==> src/rtl/hex_marquee_scroller_if.sv <==
`default_nettype none
// ============================================================================
// Module   : hex_marquee_scroller_if
// Brief    : Glyph write port of the marquee message buffer.
// Revision : 1.0 - initial release
// ============================================================================
interface hex_marquee_scroller_if #(
  parameter int MSG_LEN = 8
);
  localparam int c_ADDR_W = $clog2(MSG_LEN);

  logic                wr_en;
  logic [c_ADDR_W-1:0] wr_addr;
  logic [6:0]          wr_data;

  modport master (output wr_en, wr_addr, wr_data);
  modport slave  (input  wr_en, wr_addr, wr_data);
endinterface
`default_nettype wire

==> src/rtl/hex_marquee_scroller.sv <==
`default_nettype none
// ============================================================================
// Module   : hex_marquee_scroller
// Brief    : Scrolls a writable glyph buffer across active-low HEX digits.
// Revision : 1.0 - initial release
// ============================================================================
module hex_marquee_scroller #(
  parameter int NUM_DIGITS    = 4,
  parameter int MSG_LEN       = 8,
  parameter int ACC_WIDTH     = 26,
  parameter int THRESHOLD     = 50000000,
  parameter int SPEED_DEFAULT = 3,
  parameter int SPEED_MIN     = 1,
  parameter int SPEED_MAX     = 51,
  parameter int RAMP_LOG2     = 21
) (
  input  wire logic                    CLOCK_50,
  input  wire logic                    RESET,
  hex_marquee_scroller_if.slave        wr_bus,
  input  wire logic                    load,
  input  wire logic                    dir,
  input  wire logic                    pause,
  input  wire logic                    speed_rst_n,
  input  wire logic                    speed_up_n,
  input  wire logic                    speed_dn_n,
  output logic [7*NUM_DIGITS-1:0]      hex_out,
  output logic                         step,
  output logic [7:0]                   speed
);

  localparam int                   c_ADDR_W        = $clog2(MSG_LEN);
  localparam logic [c_ADDR_W-1:0]  c_OFF_LAST      = c_ADDR_W'(MSG_LEN - 1);
  localparam logic [ACC_WIDTH-1:0] c_THRESHOLD     = ACC_WIDTH'(THRESHOLD);
  localparam logic [7:0]           c_SPEED_DEFAULT = 8'(SPEED_DEFAULT);
  localparam logic [7:0]           c_SPEED_MIN     = 8'(SPEED_MIN);
  localparam logic [7:0]           c_SPEED_MAX     = 8'(SPEED_MAX);

  logic [6:0]              r_buf [MSG_LEN];
  logic [c_ADDR_W-1:0]     r_offset;
  logic [c_ADDR_W-1:0]     w_offset_next;
  logic [ACC_WIDTH-1:0]    r_acc;
  logic [RAMP_LOG2-1:0]    r_ramp;
  logic [7:0]              r_speed;
  logic                    r_step;
  logic [7*NUM_DIGITS-1:0] r_hex;
  logic [7*NUM_DIGITS-1:0] w_hex;
  logic                    w_wr_ok;
  logic                    w_acc_full;
  logic                    w_ramp_tick;

  assign w_wr_ok     = wr_bus.wr_en && (32'(wr_bus.wr_addr) < MSG_LEN);
  assign w_acc_full  = (r_acc >= c_THRESHOLD);
  assign w_ramp_tick = (r_ramp == '0);

  always_ff @(posedge CLOCK_50 or posedge RESET) begin
    if (RESET) begin
      for (int i = 0; i < MSG_LEN; i++) begin
        r_buf[i] <= 7'h7F;
      end
    end else if (w_wr_ok) begin
      r_buf[wr_bus.wr_addr] <= wr_bus.wr_data;
    end
  end

  // Offset is a modulo-MSG_LEN counter; dir only matters on a step cycle.
  always_comb begin
    w_offset_next = r_offset;
    if (dir) begin
      w_offset_next = (r_offset == '0) ? c_OFF_LAST : r_offset - 1'b1;
    end else begin
      w_offset_next = (r_offset == c_OFF_LAST) ? '0 : r_offset + 1'b1;
    end
  end

  always_ff @(posedge CLOCK_50 or posedge RESET) begin
    if (RESET) begin
      r_acc    <= '0;
      r_offset <= '0;
      r_step   <= 1'b0;
    end else begin
      r_step <= 1'b0;
      if (load) begin
        r_acc    <= '0;
        r_offset <= '0;
      end else if (pause) begin
        r_acc    <= r_acc;
        r_offset <= r_offset;
      end else if (w_acc_full) begin
        r_acc    <= '0;
        r_offset <= w_offset_next;
        r_step   <= 1'b1;
      end else begin
        r_acc <= r_acc + ACC_WIDTH'(r_speed);
      end
    end
  end

  always_ff @(posedge CLOCK_50 or posedge RESET) begin
    if (RESET) begin
      r_ramp <= '0;
    end else begin
      r_ramp <= r_ramp + 1'b1;
    end
  end

  // A held up key blocks the down key even when up is already saturated.
  always_ff @(posedge CLOCK_50 or posedge RESET) begin
    if (RESET) begin
      r_speed <= c_SPEED_DEFAULT;
    end else if (!speed_rst_n) begin
      r_speed <= c_SPEED_DEFAULT;
    end else if (w_ramp_tick) begin
      if (!speed_up_n) begin
        if (r_speed < c_SPEED_MAX) begin
          r_speed <= r_speed + 8'd1;
        end
      end else if (!speed_dn_n && (r_speed > c_SPEED_MIN)) begin
        r_speed <= r_speed - 8'd1;
      end
    end
  end

  for (genvar k = 0; k < NUM_DIGITS; k++) begin : g_digit
    localparam int c_SHIFT = NUM_DIGITS - 1 - k;
    logic [c_ADDR_W-1:0] w_idx;
    assign w_idx             = c_ADDR_W'((int'(r_offset) + c_SHIFT) % MSG_LEN);
    assign w_hex[7*k +: 7]   = r_buf[w_idx];
  end

  always_ff @(posedge CLOCK_50 or posedge RESET) begin
    if (RESET) begin
      r_hex <= '1;
    end else begin
      r_hex <= w_hex;
    end
  end

  assign hex_out = r_hex;
  assign step    = r_step;
  assign speed   = r_speed;

endmodule
`default_nettype wire

==> src/flat_wrapper.sv <==
// flat-port wrapper written by rule: the top's interface ports become plain ports
module hex_marquee_scroller_flat 
#(
  parameter int NUM_DIGITS    = 4,
  parameter int MSG_LEN       = 8,
  parameter int ACC_WIDTH     = 26,
  parameter int THRESHOLD     = 50000000,
  parameter int SPEED_DEFAULT = 3,
  parameter int SPEED_MIN     = 1,
  parameter int SPEED_MAX     = 51,
  parameter int RAMP_LOG2     = 21
)
  (CLOCK_50, RESET, load, dir, pause, speed_rst_n, speed_up_n, speed_dn_n, hex_out, step, speed, wr_bus_wr_en, wr_bus_wr_addr, wr_bus_wr_data);
  hex_marquee_scroller_if #(.MSG_LEN(MSG_LEN)) wr_bus_i ();
  input  wire logic CLOCK_50;
  input  wire logic RESET;
  input  wire logic load;
  input  wire logic dir;
  input  wire logic pause;
  input  wire logic speed_rst_n;
  input  wire logic speed_up_n;
  input  wire logic speed_dn_n;
  output logic [7*NUM_DIGITS-1:0] hex_out;
  output logic step;
  output logic [7:0] speed;
  input wire logic [$bits(wr_bus_i.wr_en)-1:0] wr_bus_wr_en;
  input wire logic [$bits(wr_bus_i.wr_addr)-1:0] wr_bus_wr_addr;
  input wire logic [$bits(wr_bus_i.wr_data)-1:0] wr_bus_wr_data;
  assign wr_bus_i.wr_en = wr_bus_wr_en;
  assign wr_bus_i.wr_addr = wr_bus_wr_addr;
  assign wr_bus_i.wr_data = wr_bus_wr_data;
  hex_marquee_scroller #(.NUM_DIGITS(NUM_DIGITS), .MSG_LEN(MSG_LEN), .ACC_WIDTH(ACC_WIDTH), .THRESHOLD(THRESHOLD), .SPEED_DEFAULT(SPEED_DEFAULT), .SPEED_MIN(SPEED_MIN), .SPEED_MAX(SPEED_MAX), .RAMP_LOG2(RAMP_LOG2)) u_core (.CLOCK_50(CLOCK_50), .RESET(RESET), .wr_bus(wr_bus_i), .load(load), .dir(dir), .pause(pause), .speed_rst_n(speed_rst_n), .speed_up_n(speed_up_n), .speed_dn_n(speed_dn_n), .hex_out(hex_out), .step(step), .speed(speed));
endmodule
==> config.mk <==
export PLATFORM = asap7
export DESIGN_NAME = hex_marquee_scroller_flat
export DESIGN_NICKNAME = d
export VERILOG_FILES = /design/src/rtl/hex_marquee_scroller_if.sv /design/src/rtl/hex_marquee_scroller.sv /design/src/flat_wrapper.sv
export SDC_FILE = /design/constraint.sdc
export NUM_CORES = 1
export LEC_CHECK = 0
export ABC_AREA = 1
export BUFFER_PORTS_ARGS = -buffer_cell BUFx2_ASAP7_75t_R
export CAP_MARGIN = 40
export CORE_MARGIN = 1.5
export CORE_UTILIZATION = 54
export CORNER = WC
export DETAILED_ROUTE_END_ITERATION = 8
export PLACE_DENSITY = 0.84
export SYNTH_ARGS = -nofsm -noshare
export SYNTH_HDL_FRONTEND = slang
export SYNTH_SLANG_ARGS = --single-unit
==> constraint.sdc <==
# times in ps, capacitances in fF
create_clock -name CLOCK_50 -period 1560 [get_ports CLOCK_50]
set_clock_uncertainty 5 [all_clocks]
set_input_delay 156 -clock CLOCK_50 [delete_from_list [all_inputs] [get_ports CLOCK_50]]
set_output_delay 156 -clock CLOCK_50 [all_outputs]
set_load 5 [all_outputs]
## Word level (Yosys, flattened, before mapping)

Index checks and enable logic that the tools add are counted.

- Bits in registers: 143
- Input bits: 19
- Output and inout port bits: 37

- Add/sub/neg operators: 9
- Order comparisons: 9
- Equal/unequal tests: 5
- Mux-type cells: 32
- Bitwise gates (word level): 5
- Reductions and logical operators: 8

Operator list:

| cell | count |
|---|---|
| binary-select mux 7 bit (select 3 bit) | 4 |
| 2-to-1 mux 26 bit | 3 |
| 2-to-1 mux 7 bit | 9 |
| bitwise mux 56 bit | 1 |
| 2-to-1 mux 8 bit | 5 |
| adder 26 x 8 -> 26 bit | 1 |
| >= comparator 26 bit (second input constant) | 1 |
| adder 21 x 1 -> 21 bit (second input constant) | 1 |
| demux 7 bit (select 3 bit) | 1 |
| zero test 21 bit | 1 |
| >= comparator 4 bit (second input constant) | 5 |
| NOT 3 -> 4 bit | 5 |
| 2-to-1 mux 3 bit | 6 |
| adder 8 x 1 -> 8 bit (second input constant) | 1 |
| > comparator 8 x 1 -> 1 bit (second input constant) | 1 |
| < comparator 8 x 6 -> 1 bit (second input constant) | 1 |
| subtractor 8 x 1 -> 8 bit (second input constant) | 1 |
| adder 3 x 1 -> 3 bit (second input constant) | 2 |
| adder 3 x 2 -> 3 bit (second input constant) | 2 |
| < comparator 4 x 1 -> 1 bit (second input constant) | 1 |
| == test 3 bit (second input constant) | 1 |
| zero test 3 bit | 1 |
| 2-to-1 mux 1 bit | 3 |
| != test 3 x 1 -> 1 bit (second input constant) | 1 |
| 9 further kinds | 10 |

## Logic depth before layout (Yosys ltp)

Gate-level depths: netlist of run 1.

- Word-level depth: 6
- Mapped depth: 11

## Least setup slack after synthesis of run 1

Ideal clock, no wire load.

- Kind: reg-to-reg
- Start point: register u_core.r_speed[1], in the netlist u_core.speed[1]
- End point: register u_core.r_acc[14]
- Arrival time: 495.5 ps
- Data required time: 1518.8 ps
- Slack: 1023.3 ps
- Stages on the path, launching flop included: 12
- Buffers on the path: 1
- Cell sequence: DFFASRHQNx1 BUFx3 INVx1 FAx1 INVx1 NAND2x1 AOI21x1 INVx1 OAI21x1 AND3x1 NOR2x1 NOR2x2

- Word-level cells in the longest chain between the ends: 4

RTL lines:

| element | RTL line | text |
|---|---|---|
| start, declared | hex_marquee_scroller.sv:43 | `logic [7:0] r_speed;` |
| start signal, assigned | hex_marquee_scroller.sv:109 | `r_speed <= c_SPEED_DEFAULT;` |
| start signal, assigned | hex_marquee_scroller.sv:111 | `r_speed <= c_SPEED_DEFAULT;` |
| start signal, assigned | hex_marquee_scroller.sv:115 | `r_speed <= r_speed + 8'd1;` |
| adder 26 x 8 -> 26 bit | hex_marquee_scroller.sv:93 | `r_acc <= r_acc + ACC_WIDTH'(r_speed);` |
| 2-to-1 mux 26 bit | hex_marquee_scroller.sv:88 | `end else if (w_acc_full) begin` |
| 2-to-1 mux 26 bit | hex_marquee_scroller.sv:85 | `end else if (pause) begin` |
| 2-to-1 mux 26 bit | hex_marquee_scroller.sv:82 | `if (load) begin` |
| end signal, assigned | hex_marquee_scroller.sv:86 | `r_acc <= r_acc;` |
| end signal, assigned | hex_marquee_scroller.sv:93 |  |
| end, declared | hex_marquee_scroller.sv:41 | `logic [ACC_WIDTH-1:0] r_acc;` |

Every way passes these cells. The select of a mux whose other input is x is not followed.
A chain may end at the register's enable or synchronous reset.

## Worst setup path after layout of run 1

- Start point: register u_core.r_offset[0]
- End point: register u_core.r_hex[19], in the netlist u_core.hex_out[19]

- Word-level cells in the longest chain between the ends: 5

RTL lines:

| element | RTL line | text |
|---|---|---|
| start, declared | hex_marquee_scroller.sv:39 | `logic [c_ADDR_W-1:0] r_offset;` |
| start signal, assigned | hex_marquee_scroller.sv:87 | `r_offset <= r_offset;` |
| start signal, assigned | hex_marquee_scroller.sv:90 | `r_offset <= w_offset_next;` |
| adder 3 x 1 -> 3 bit | hex_marquee_scroller.sv:126 | `assign w_idx = c_ADDR_W'((int'(r_offset) + c_SHIFT) % MSG_LEN);` |
| NOT 3 -> 4 bit (implied by the code) | hex_marquee_scroller.sv:127 | `assign w_hex[7*k +: 7] = r_buf[w_idx];` |
| binary-select mux 7 bit (select 3 bit) | hex_marquee_scroller.sv:127 |  |
| 2-to-1 mux 7 bit (implied by the code) (2 in a row) | hex_marquee_scroller.sv:127 |  |
| named net u_core.w_hex[19] | hex_marquee_scroller.sv:46 | `logic [7*NUM_DIGITS-1:0] w_hex;` |
| end signal, assigned | hex_marquee_scroller.sv:134 | `r_hex <= w_hex;` |
| end, declared | hex_marquee_scroller.sv:45 | `logic [7*NUM_DIGITS-1:0] r_hex;` |

The timed path passes the listed nets, and every way through them passes these cells. The select of a mux whose other input is x is not followed.

==> results of run 1 <==
## logic make-up after synthesis
| kind of cell | count (synthesis) | synth area share |
|---|---|---|
| AO/OA/AOI/OAI | 252 | 0.188 |
| XOR/XNOR | 32 | 0.0384 |
| adder cells (fa/ha/maj) | 3 | 0.00347 |
| buffers and inverters | 166 | 0.0673 |
| flip-flops | 143 | 0.403 |
| other | 1 | 0.000325 |
| AND/OR/NAND/NOR | 435 | 0.299 |
## worst max path at each step
stage / end / slack (ps) / depth (start not counted) / from
detailed placement: u_core.hex_out[19] / 975 / 6 / u_core.r_offset[0]
global route: u_core.hex_out[19] / 935 / 6 / u_core.r_offset[0]
finish: u_core.hex_out[19] / 962 / 6 / u_core.r_offset[0]
floorplan: u_core.hex_out[0] / 295 / 1 / RESET
global placement: u_core.hex_out[15] / 988 / 6 / u_core.r_offset[0]
CTS: u_core.hex_out[19] / 966 / 6 / u_core.r_offset[0]
## worst reg2reg max path: stages, from the launching register on
cell	delay, ps
DFFASRHQNx1	114
INVx3	71
BUFx2	139
AO21x1	100
INVx1	53
OA211x2	69
AO21x1	35
## routing by layer
layer / vias to the layer above / part of all wire / wire length, um / GRT usage
M1: 3533 / - / - / -
M2: 5083 / 0.38 / 934 / 0.211
M3: 602 / 0.50 / 1240 / 0.175
M4: 53 / 0.10 / 256 / 0.0192
M5: 0 / 0.021 / 53 / 0.0196
M6: 0 / 0 / 0 / 0
M7: - / 0 / 0 / 0
## registers in the layout (all words and copies together), names as in the netlist
| register | count |
|---|---|
| u_core.r_buf | 56 |
| u_core.hex_out | 28 |
| u_core.r_acc | 26 |
| u_core.r_ramp | 21 |
| u_core.speed | 8 |
| u_core.r_offset | 3 |
| u_core.step | 1 |
## synthesized netlist by cell type, types with 7 or more instances
master and n:
AND2x2 72, AND3x1 29, AND4x1 12, AO21x1 148
AOI21x1 22, BUFx2 35, DFFASRHQNx1 143, INVx1 118
NAND2x1 90, NAND3x1 14, NOR2x1 177, OA211x2 7
OA21x2 20, OA22x2 8, OAI21x1 35, OAI22x1 8
OR3x1 15, OR4x1 9, XOR2x2 30
## cell type report
type,count,share of cell area
Clock buffer,18,0.0234
Tap cell,116,0.0224
Clock inverter,14,0.0167
Tie cell,143,0.0414
Sequential cell,143,0.359
Inverter,122,0.0362
Timing Repair Buffer,61,0.0297
Multi-Input combinational cell,722,0.471
## stage by stage
stage	setup WS, ps	cell area [sq um]	hold slack (ps)	utilization	cells
2_1_floorplan	295	141	82.5	-	1174
6_report	962	151	67.4	0.612	1339
3_5_place_dp	975	145	88.7	0.587	1307
3_3_place_gp	988	145	87.4	0.587	1307
4_1_cts	966	151	64.6	0.612	1339
5_1_grt	935	151	61.3	0.612	1339
## cells in the final DEF (no fill, tap or decap), types with 9 or more instances in the layout
| cell | count |
|---|---|
| NOR2x1 | 177 |
| AO21x1 | 148 |
| DFFASRHQNx1 | 143 |
| TIEHIx1 | 143 |
| INVx1 | 116 |
| NAND2x1 | 90 |
| AND2x2 | 72 |
| BUFx2 | 60 |
| OAI21x1 | 35 |
| XOR2x2 | 30 |
| AND3x1 | 29 |
| AOI21x1 | 22 |
| OA21x2 | 20 |
| BUFx10 | 16 |
| OR3x1 | 15 |
| NAND3x1 | 14 |
| AND4x1 | 12 |
| OR4x1 | 9 |
## power groups by stage
stage	clock network (mW)	logic, mW	registers, mW
after global routing	0.0836	0.113	0.101
after detailed placement	0	0.107	0.101
after floorplan	0	0.0912	0.0993
after CTS	0.0809	0.108	0.0997
after global placement	0	0.106	0.101
final	0.0806	0.107	0.0999
==> results.cfg, run 1 <==
[cells_and_area]
drive_above_1_share = 0.204
nets = 1230
fillers = 1267
diodes = 0
syn_to_final_growth_pct = 12.3
multi_input_area_sq_um = 71.3
register_area_sq_um = 54.2

[detailed_routing]
firstDrtPassIters = 6
viasPerCell = 6.92
drt_iter0_drc = 141
ant_nets = 0
vias = 9271
drc = 0
finalWirelength_mm = 2.48
wl_per_cell_um = 1.85

[synth]
yosysSeqAreaShare = 0.403
ys_async_sr_fraction = 1.00
synth_cell_types = 34
yosysWarnings = 1
synthesis.area_sq_um = 135
synth_area_per_cell_sq_um = 0.130
synth_area_leaders = DFFASRHQNx1 (40%), NOR2x1 (12%), AO21x1 (9.6%), NAND2x1 (5.9%), AND2x2 (4.7%)
syn_inst = 1032
post-synth-top-area-fraction = 0.403
ys_ff_latch = 143
yosys_most_used_dff = DFFASRHQNx1
synth_top_area_cell = DFFASRHQNx1

[power_and_ir_drop]
pwr-share-seq = 0.347
combinationalPowerShare = 0.373
p_leak_nw = 1450
internal_power_mw = 0.177
ir_worst_vdd_mv = 1.27
clockPowerShare = 0.280
power_mw = 0.288
p_sw_mw = 0.109
swShare = 0.380
p_per_area_nw_per_um2 = 1900

[min_path]
hold_class = in2reg
hold_start = speed_rst_n
hold_depth = 3
hold_end = u_core.speed[6]

[die]
die_w_um = 18.8
coreArea_sq_um = 247
die_h_um = 18.8
rows = 58
die_area_sq_um = 353
io_pins = 56
initial_utilization = 0.545

[worst_setup_path]
regToRegSetupSlack_ps = 962
rr_endpoint = u_core.hex_out[19]
crit_type = reg2reg
r2r_cells = 6
cp.required_ps = 1668
crit_path_start_kind = flip-flop
cp_slowest_stage_delay_ps = 137
worstPathArrival_ps = 706
worst_setup_path_end_kind = flip-flop
cp.buffers_inverters = 3
crit_slowest_cell = BUFx2
cp_cell_sequence = INVx3, BUFx2, AO21x1, INVx1, OA211x2, AO21x1
cp_top_family = buffers and inverters
path_max_fanout = 40
cp_common_cell = AO21x1
regToRegStartpoint = u_core.r_offset[0]

[timing]
maxSlewViolCount = 0
fmax_ghz = 1.67
hold_violations = 0
layout_min_cycle_time_ps = 598
rsz0062_at_grt = no
worst_pin_slew_ps = 260
setup_violations = 0
fin_tns_setup_ps = 0
relSlewSlack = 0.188
fin_crit_sh = 0.383

[global_routing]
track_usage = 0.0867
grt_pass1_wl_mm = 4.01
overflow = 0
grt_max_degree = 61
first_global_vias = 8292

[cts]
cts_hold_buf = 0
postCtsSetupRepairBufs = 0
cts_root_buffer = BUFx4
cts_made_buffers = 17
clock_path_buffers = 2
clock_latency_ps = 127
cts_tree = built
clock_sinks = 143
clkTransAtPathRegs_ps = 25
cts_resized = 0
ctsHtreeMaxLevel = 4

[placement]
io_buffers = 55
dpl.hpwl_mm = 1.88
gp_congestion = 0.579

[run_status]
outcome = finished clean

[flow_run]
drv_cap = 0
Power figures use the tool's default switching activity.
==> run 2: changes to the inputs <==
- clock period: 1560 -> 570 ps (I/O delays scaled with it)
==> results.cfg, run 2 (synthesis results as in run 1) <==
[worst_setup_path]
cp_cell_sequence = XOR2x1, INVx2, NOR2x2, AOI21x1, OAI21x1, NAND2x1, XOR2x2, AND2x2
worstPathArrival_ps = 614
crit_path_start_kind = flip-flop
cp.required_ps = 659
worst_setup_path_end_kind = flip-flop
cp_slowest_stage_delay_ps = 141
r2r_cells = 8
regToRegSetupSlack_ps = 45
crit_slowest_cell = DFFASRHQNx1
regToRegStartpoint = u_core.speed[4]
crit_type = reg2reg
path_max_fanout = 9
rr_endpoint = u_core.r_acc[9]

[power_and_ir_drop]
p_leak_nw = 1510
p_per_area_nw_per_um2 = 5140
ir_worst_vdd_mv = 2.82
power_mw = 0.798

[timing]
layout_min_cycle_time_ps = 525
fin_tns_setup_ps = 0
relSlewSlack = 0.309
setup_violations = 0
fmax_ghz = 1.90
fin_crit_sh = 0.921
worst_pin_slew_ps = 221
maxSlewViolCount = 0
rsz0062_at_grt = no
hold_violations = 0

[cells_and_area]
drive_above_1_share = 0.229
nets = 1269
largest_register_ffs = 56
final_cell_area_sq_um = 155
diodes = 0
mostFrequentLayoutCells = NOR2x1 (177), AO21x1 (148), DFFASRHQNx1 (143), TIEHIx1 (143), INVx1 (116)
syn_to_final_growth_pct = 15.5
regMostFlops = u_core.r_buf
layout_commonest_cell = NOR2x1
fin_util = 0.629
fillers = 1261

[min_path]
hold_end = u_core.r_acc[13]
hold_depth = 5
hold_class = in2reg
hold_start = load

[global_routing]
m3_usage = 0.182
first_global_vias = 8328
grt_pass1_wl_mm = 4.08
m2_usage = 0.215
top_usage_layer = M2
overflow = 0
track_usage = 0.0885
grt_max_degree = 66
use_m4 = 0.0183

[placement]
dpl.hpwl_mm = 1.87
io_buffers = 55
place_area_sq_um = 146
gp_congestion = 0.575

[flow_run]
drv_cap = 0

[die]
die_w_um = 18.8
coreArea_sq_um = 247
die_h_um = 18.8
initial_utilization = 0.545
io_pins = 56
rows = 58
die_area_sq_um = 353

[cts]
clock_path_buffers = 2
ctsHtreeMaxLevel = 4
cts_tree = built
clock_sinks = 143
postCtsSetupRepairBufs = 0
cts_made_buffers = 17
clkTransAtPathRegs_ps = 26
cts_resized = 0
clock_latency_ps = 128
cts_root_buffer = BUFx4

[detailed_routing]
ant_nets = 0
wl_per_cell_um = 1.83
drt_iter0_drc = 254
firstDrtPassIters = 5
viasPerCell = 6.79
vias = 9363
drc = 0
finalWirelength_mm = 2.53

[run_status]
outcome = finished clean
-- run 2: cell types whose count changed in the layout (fill, tap and decap cells not counted), sizes merged --
cell	before	now
CKINVDC	5	9
BUF	79	117
INV	131	128
-- run 2: metal layers --
layer | up-vias | share of wire | wire [um]
M3 | 569 | 0.50 | 1270
M2 | 5128 | 0.37 | 941
M7 | - | 0 | 0
M5 | 0 | 0.019 | 47
M6 | 0 | 0 | 0
M4 | 54 | 0.11 | 272
M1 | 3612 | - | -
-- run 2: layout make-up --
| type | instances | area (sq um) | area share |
|---|---|---|---|
| Clock inverter | 15 | 3.81 | 0.0245 |
| Tie cell | 143 | 6.25 | 0.0403 |
| Timing Repair Buffer | 100 | 7.55 | 0.0486 |
| Inverter | 122 | 5.53 | 0.0356 |
| Tap cell | 116 | 3.38 | 0.0218 |
| Multi-Input combinational cell | 722 | 71.3 | 0.459 |
| Clock buffer | 17 | 3.37 | 0.0217 |
| Sequential cell | 143 | 54.2 | 0.349 |
-- run 2: worst max path at each step --
stage / slack (ps) / startpoint / to / cells past startpoint
floorplan: 33 / u_core.speed[1] / u_core.r_acc[14] / 11
global placement: 65 / u_core.speed[4] / u_core.r_acc[9] / 8
detailed placement: 53 / u_core.speed[4] / u_core.r_acc[9] / 8
CTS: 43 / u_core.speed[4] / u_core.r_acc[9] / 8
global route: 27 / u_core.speed[4] / u_core.r_acc[9] / 8
finish: 45 / u_core.speed[4] / u_core.r_acc[9] / 8
-- run 2: critical path, delay by kind of cell (launching register included) --
| kind | cells | cell delay (ps) |
|---|---|---|
| xor gates and xnor gates | 2 | 129 |
| buffers and inverters | 1 | 26 |
| AOI/OAI and AO/OA | 2 | 110 |
| DFF | 1 | 141 |
| and+or+nand+nor | 3 | 80 |
-- run 2: what timing repair did --
action	in CTS	in global routing
hold buffers	23	3
setup endpoints to repair	0	0
hold endpoints to repair	129	9
-- run 2: report_power, final --
group	internal, mW	switching [mW]	leakage, nW
Clock	0.115	0.116	104
Combinational	0.132	0.164	1090
Sequential	0.240	0.0300	318
Total	0.487	0.309	1510
-- run 2: per-stage QoR --
| stage | hold WS [ps] | worst slack (ps) | instances |
|---|---|---|---|
| after floorplan | 62.6 | 33.3 | 1174 |
| after global placement | 85.4 | 64.9 | 1320 |
| after detailed placement | 86.9 | 52.9 | 1320 |
| after CTS | 1.40 | 42.9 | 1375 |
| after global routing | 4.70 | 27.5 | 1378 |
| final | 5.50 | 44.9 | 1378 |
==> run 3: changes to the inputs <==
--- a/config.mk
+++ b/config.mk
@@ -14,2 +14,3 @@
 export DETAILED_ROUTE_END_ITERATION = 8
+export GPL_TIMING_DRIVEN = 0
 export PLACE_DENSITY = 0.84
--- a/constraint.sdc
+++ b/constraint.sdc
@@ -5,2 +5,2 @@
 set_output_delay 57 -clock CLOCK_50 [all_outputs]
-set_load 5 [all_outputs]
+set_load 1 [all_outputs]
==> results.cfg, run 3 (synthesis results as in run 1) <==
[detailed_routing]
wl_per_cell_um = 1.82
firstDrtPassIters = 4
ant_nets = 0
drc = 0
vias = 9504
viasPerCell = 6.76
finalWirelength_mm = 2.55
drt_iter0_drc = 193

[power_and_ir_drop]
swShare = 0.350
ir_worst_vdd_mv = 2.67
pwr-share-seq = 0.357
internal_power_mw = 0.496
clockPowerShare = 0.296
p_per_area_nw_per_um2 = 4870
p_sw_mw = 0.268
power_mw = 0.766
combinationalPowerShare = 0.347
p_leak_nw = 1570

[worst_setup_path]
cp_cell_sequence = BUFx3, INVx1, FAx1, INVx1, NAND2x1, AOI21x1, INVx1, OAI21x1, AND3x1, NOR2x1, NOR2x2
rr_endpoint = u_core.r_acc[14]
worst_setup_path_end_kind = flip-flop
cp.depth = 11
regToRegStartpoint = u_core.speed[1]
cp_top_family = buffers and inverters
worstPathArrival_ps = 638
regToRegSetupSlack_ps = 19
r2r_cells = 11
cp_slowest_stage_delay_ps = 87
path_max_fanout = 8
cp.buffers_inverters = 4
crit_path_start_kind = flip-flop
crit_type = reg2reg
crit_slowest_cell = DFFASRHQNx1
cp.required_ps = 657
cp_common_cell = INVx1
cp-endpoint = u_core.r_acc[14]
critPathLaunch = u_core.speed[1]

[flow_run]
drv_cap = 0

[timing]
worst_pin_slew_ps = 170
rsz0062_at_grt = no
hold_violations = 0
fin_tns_setup_ps = 0
fmax_ghz = 1.82
fin_crit_sh = 0.966
maxSlewViolCount = 0
layout_min_cycle_time_ps = 551
relSlewSlack = 0.468
setup_violations = 0

[die]
io_pins = 56
rows = 58
die_area_sq_um = 353
coreArea_sq_um = 247
initial_utilization = 0.545
die_h_um = 18.8
die_w_um = 18.8

[cts]
postCtsSetupRepairBufs = 0
ctsHtreeMaxLevel = 4
clock_sinks = 143
cts_made_buffers = 17
cts_tree = built
clock_latency_ps = 127
clkTransAtPathRegs_ps = 26
cts_root_buffer = BUFx4
clock_path_buffers = 2

[min_path]
hold_class = in2reg

[placement]
dpl.hpwl_mm = 1.99
io_buffers = 53
gp_congestion = 0.573

[cells_and_area]
regMostFlops = u_core.r_buf
syn_to_final_growth_pct = 16.9
drive_above_1_share = 0.245
layout_commonest_cell = NOR2x1
nets = 1297
mostFrequentLayoutCells = NOR2x1 (177), AO21x1 (148), DFFASRHQNx1 (143), TIEHIx1 (143)
diodes = 0
largest_register_ffs = 56

[run_status]
outcome = finished clean

[global_routing]
first_global_vias = 8636
grt_pass1_wl_mm = 4.18
grt_max_degree = 61
track_usage = 0.0899
overflow = 0
==> run 3: cell count changes in the layout (fill, tap and decap cells not counted), moves of 2 or more <==
cell | previous run | this run
INVx8 | 4 | 1
BUFx2 | 94 | 117
BUFx6f | 1 | 5
INVx4 | 1 | 3
INVx6 | 1 | 3
CKINVDCx6p67 | 6 | 3
BUFx5 | 4 | 0
BUFx24 | 0 | 2
BUFx3 | 1 | 3
==> run 3: stage by stage <==
| step | cells | setup WS (ps) | instance area, sq um | util | hold slack [ps] |
|---|---|---|---|---|---|
| 6_report | 1406 | 19.4 | 157 | 0.637 | 2.56 |
| 5_1_grt | 1406 | 2.16 | 157 | 0.637 | 1.87 |
| 4_1_cts | 1406 | 23.3 | 157 | 0.637 | 0.352 |
| 3_5_place_dp | 1345 | 28.3 | 149 | 0.603 | 87.8 |
| 3_3_place_gp | 1343 | 11.0 | 148 | 0.600 | 87.2 |
| 2_1_floorplan | 1174 | 72.1 | 141 | - | 62.6 |
==> run 3: per-layer routing <==
layer  share of wire  vias to the layer above  track usage  routed length [um]
M7                 0                        -            0                   0
M6                 0                        0            0                   0
M5             0.019                        2       0.0188                  48
M4              0.10                       61       0.0144                 268
M3              0.50                      607        0.185                1290
M2              0.37                     5167        0.220                 947
M1                 -                     3667            -                   -
==> run 3: area by class of cell <==
cell class / count / area, sq um
buffer: 44 / 3.66
clock buffer: 19 / 3.75
clock inverter: 13 / 2.48
fill: 1275 / 89.6
inverter: 122 / 5.50
multi-input combinational: 722 / 71.3
sequential: 143 / 54.2
tap: 116 / 3.38
tie: 143 / 6.25
timing repair buffer: 84 / 6.85
==> run 3: worst min-delay path, delay by kind of cell <==
family	cells	cell delay (ps)
buf+inv	3	68
simple gates	1	32
==> run 3: power groups by stage <==
stage | registers, mW | clock network, mW | logic [mW]
floorplan | 0.270 | 0 | 0.213
global placement | 0.276 | 0 | 0.258
detailed placement | 0.276 | 0 | 0.263
CTS | 0.272 | 0.228 | 0.267
global route | 0.275 | 0.236 | 0.280
finish | 0.273 | 0.226 | 0.266
==> run 3: how the worst min path moves through the flow <==
| stage | start | end | slack (ps) | depth (start not counted) |
|---|---|---|---|---|
| global route | pause | u_core.step | 2 | 4 |
| detailed placement | RESET | u_core.r_ramp[5] | 88 | 2 |
| finish | pause | u_core.step | 3 | 4 |
| floorplan | wr_bus_wr_data[6] | u_core.r_buf[13] | 63 | 1 |
| CTS | load | u_core.r_acc[10] | 0.4 | 4 |
| global placement | u_core.r_ramp[0] | u_core.r_ramp[0] | 87 | 0 |
==> run 3: what timing repair did <==
| item | in CTS | in global routing |
|---|---|---|
| resized for setup | 0 | 0 |
| hold buffers | 29 | 0 |
| hold endpoints to repair | 106 | 0 |
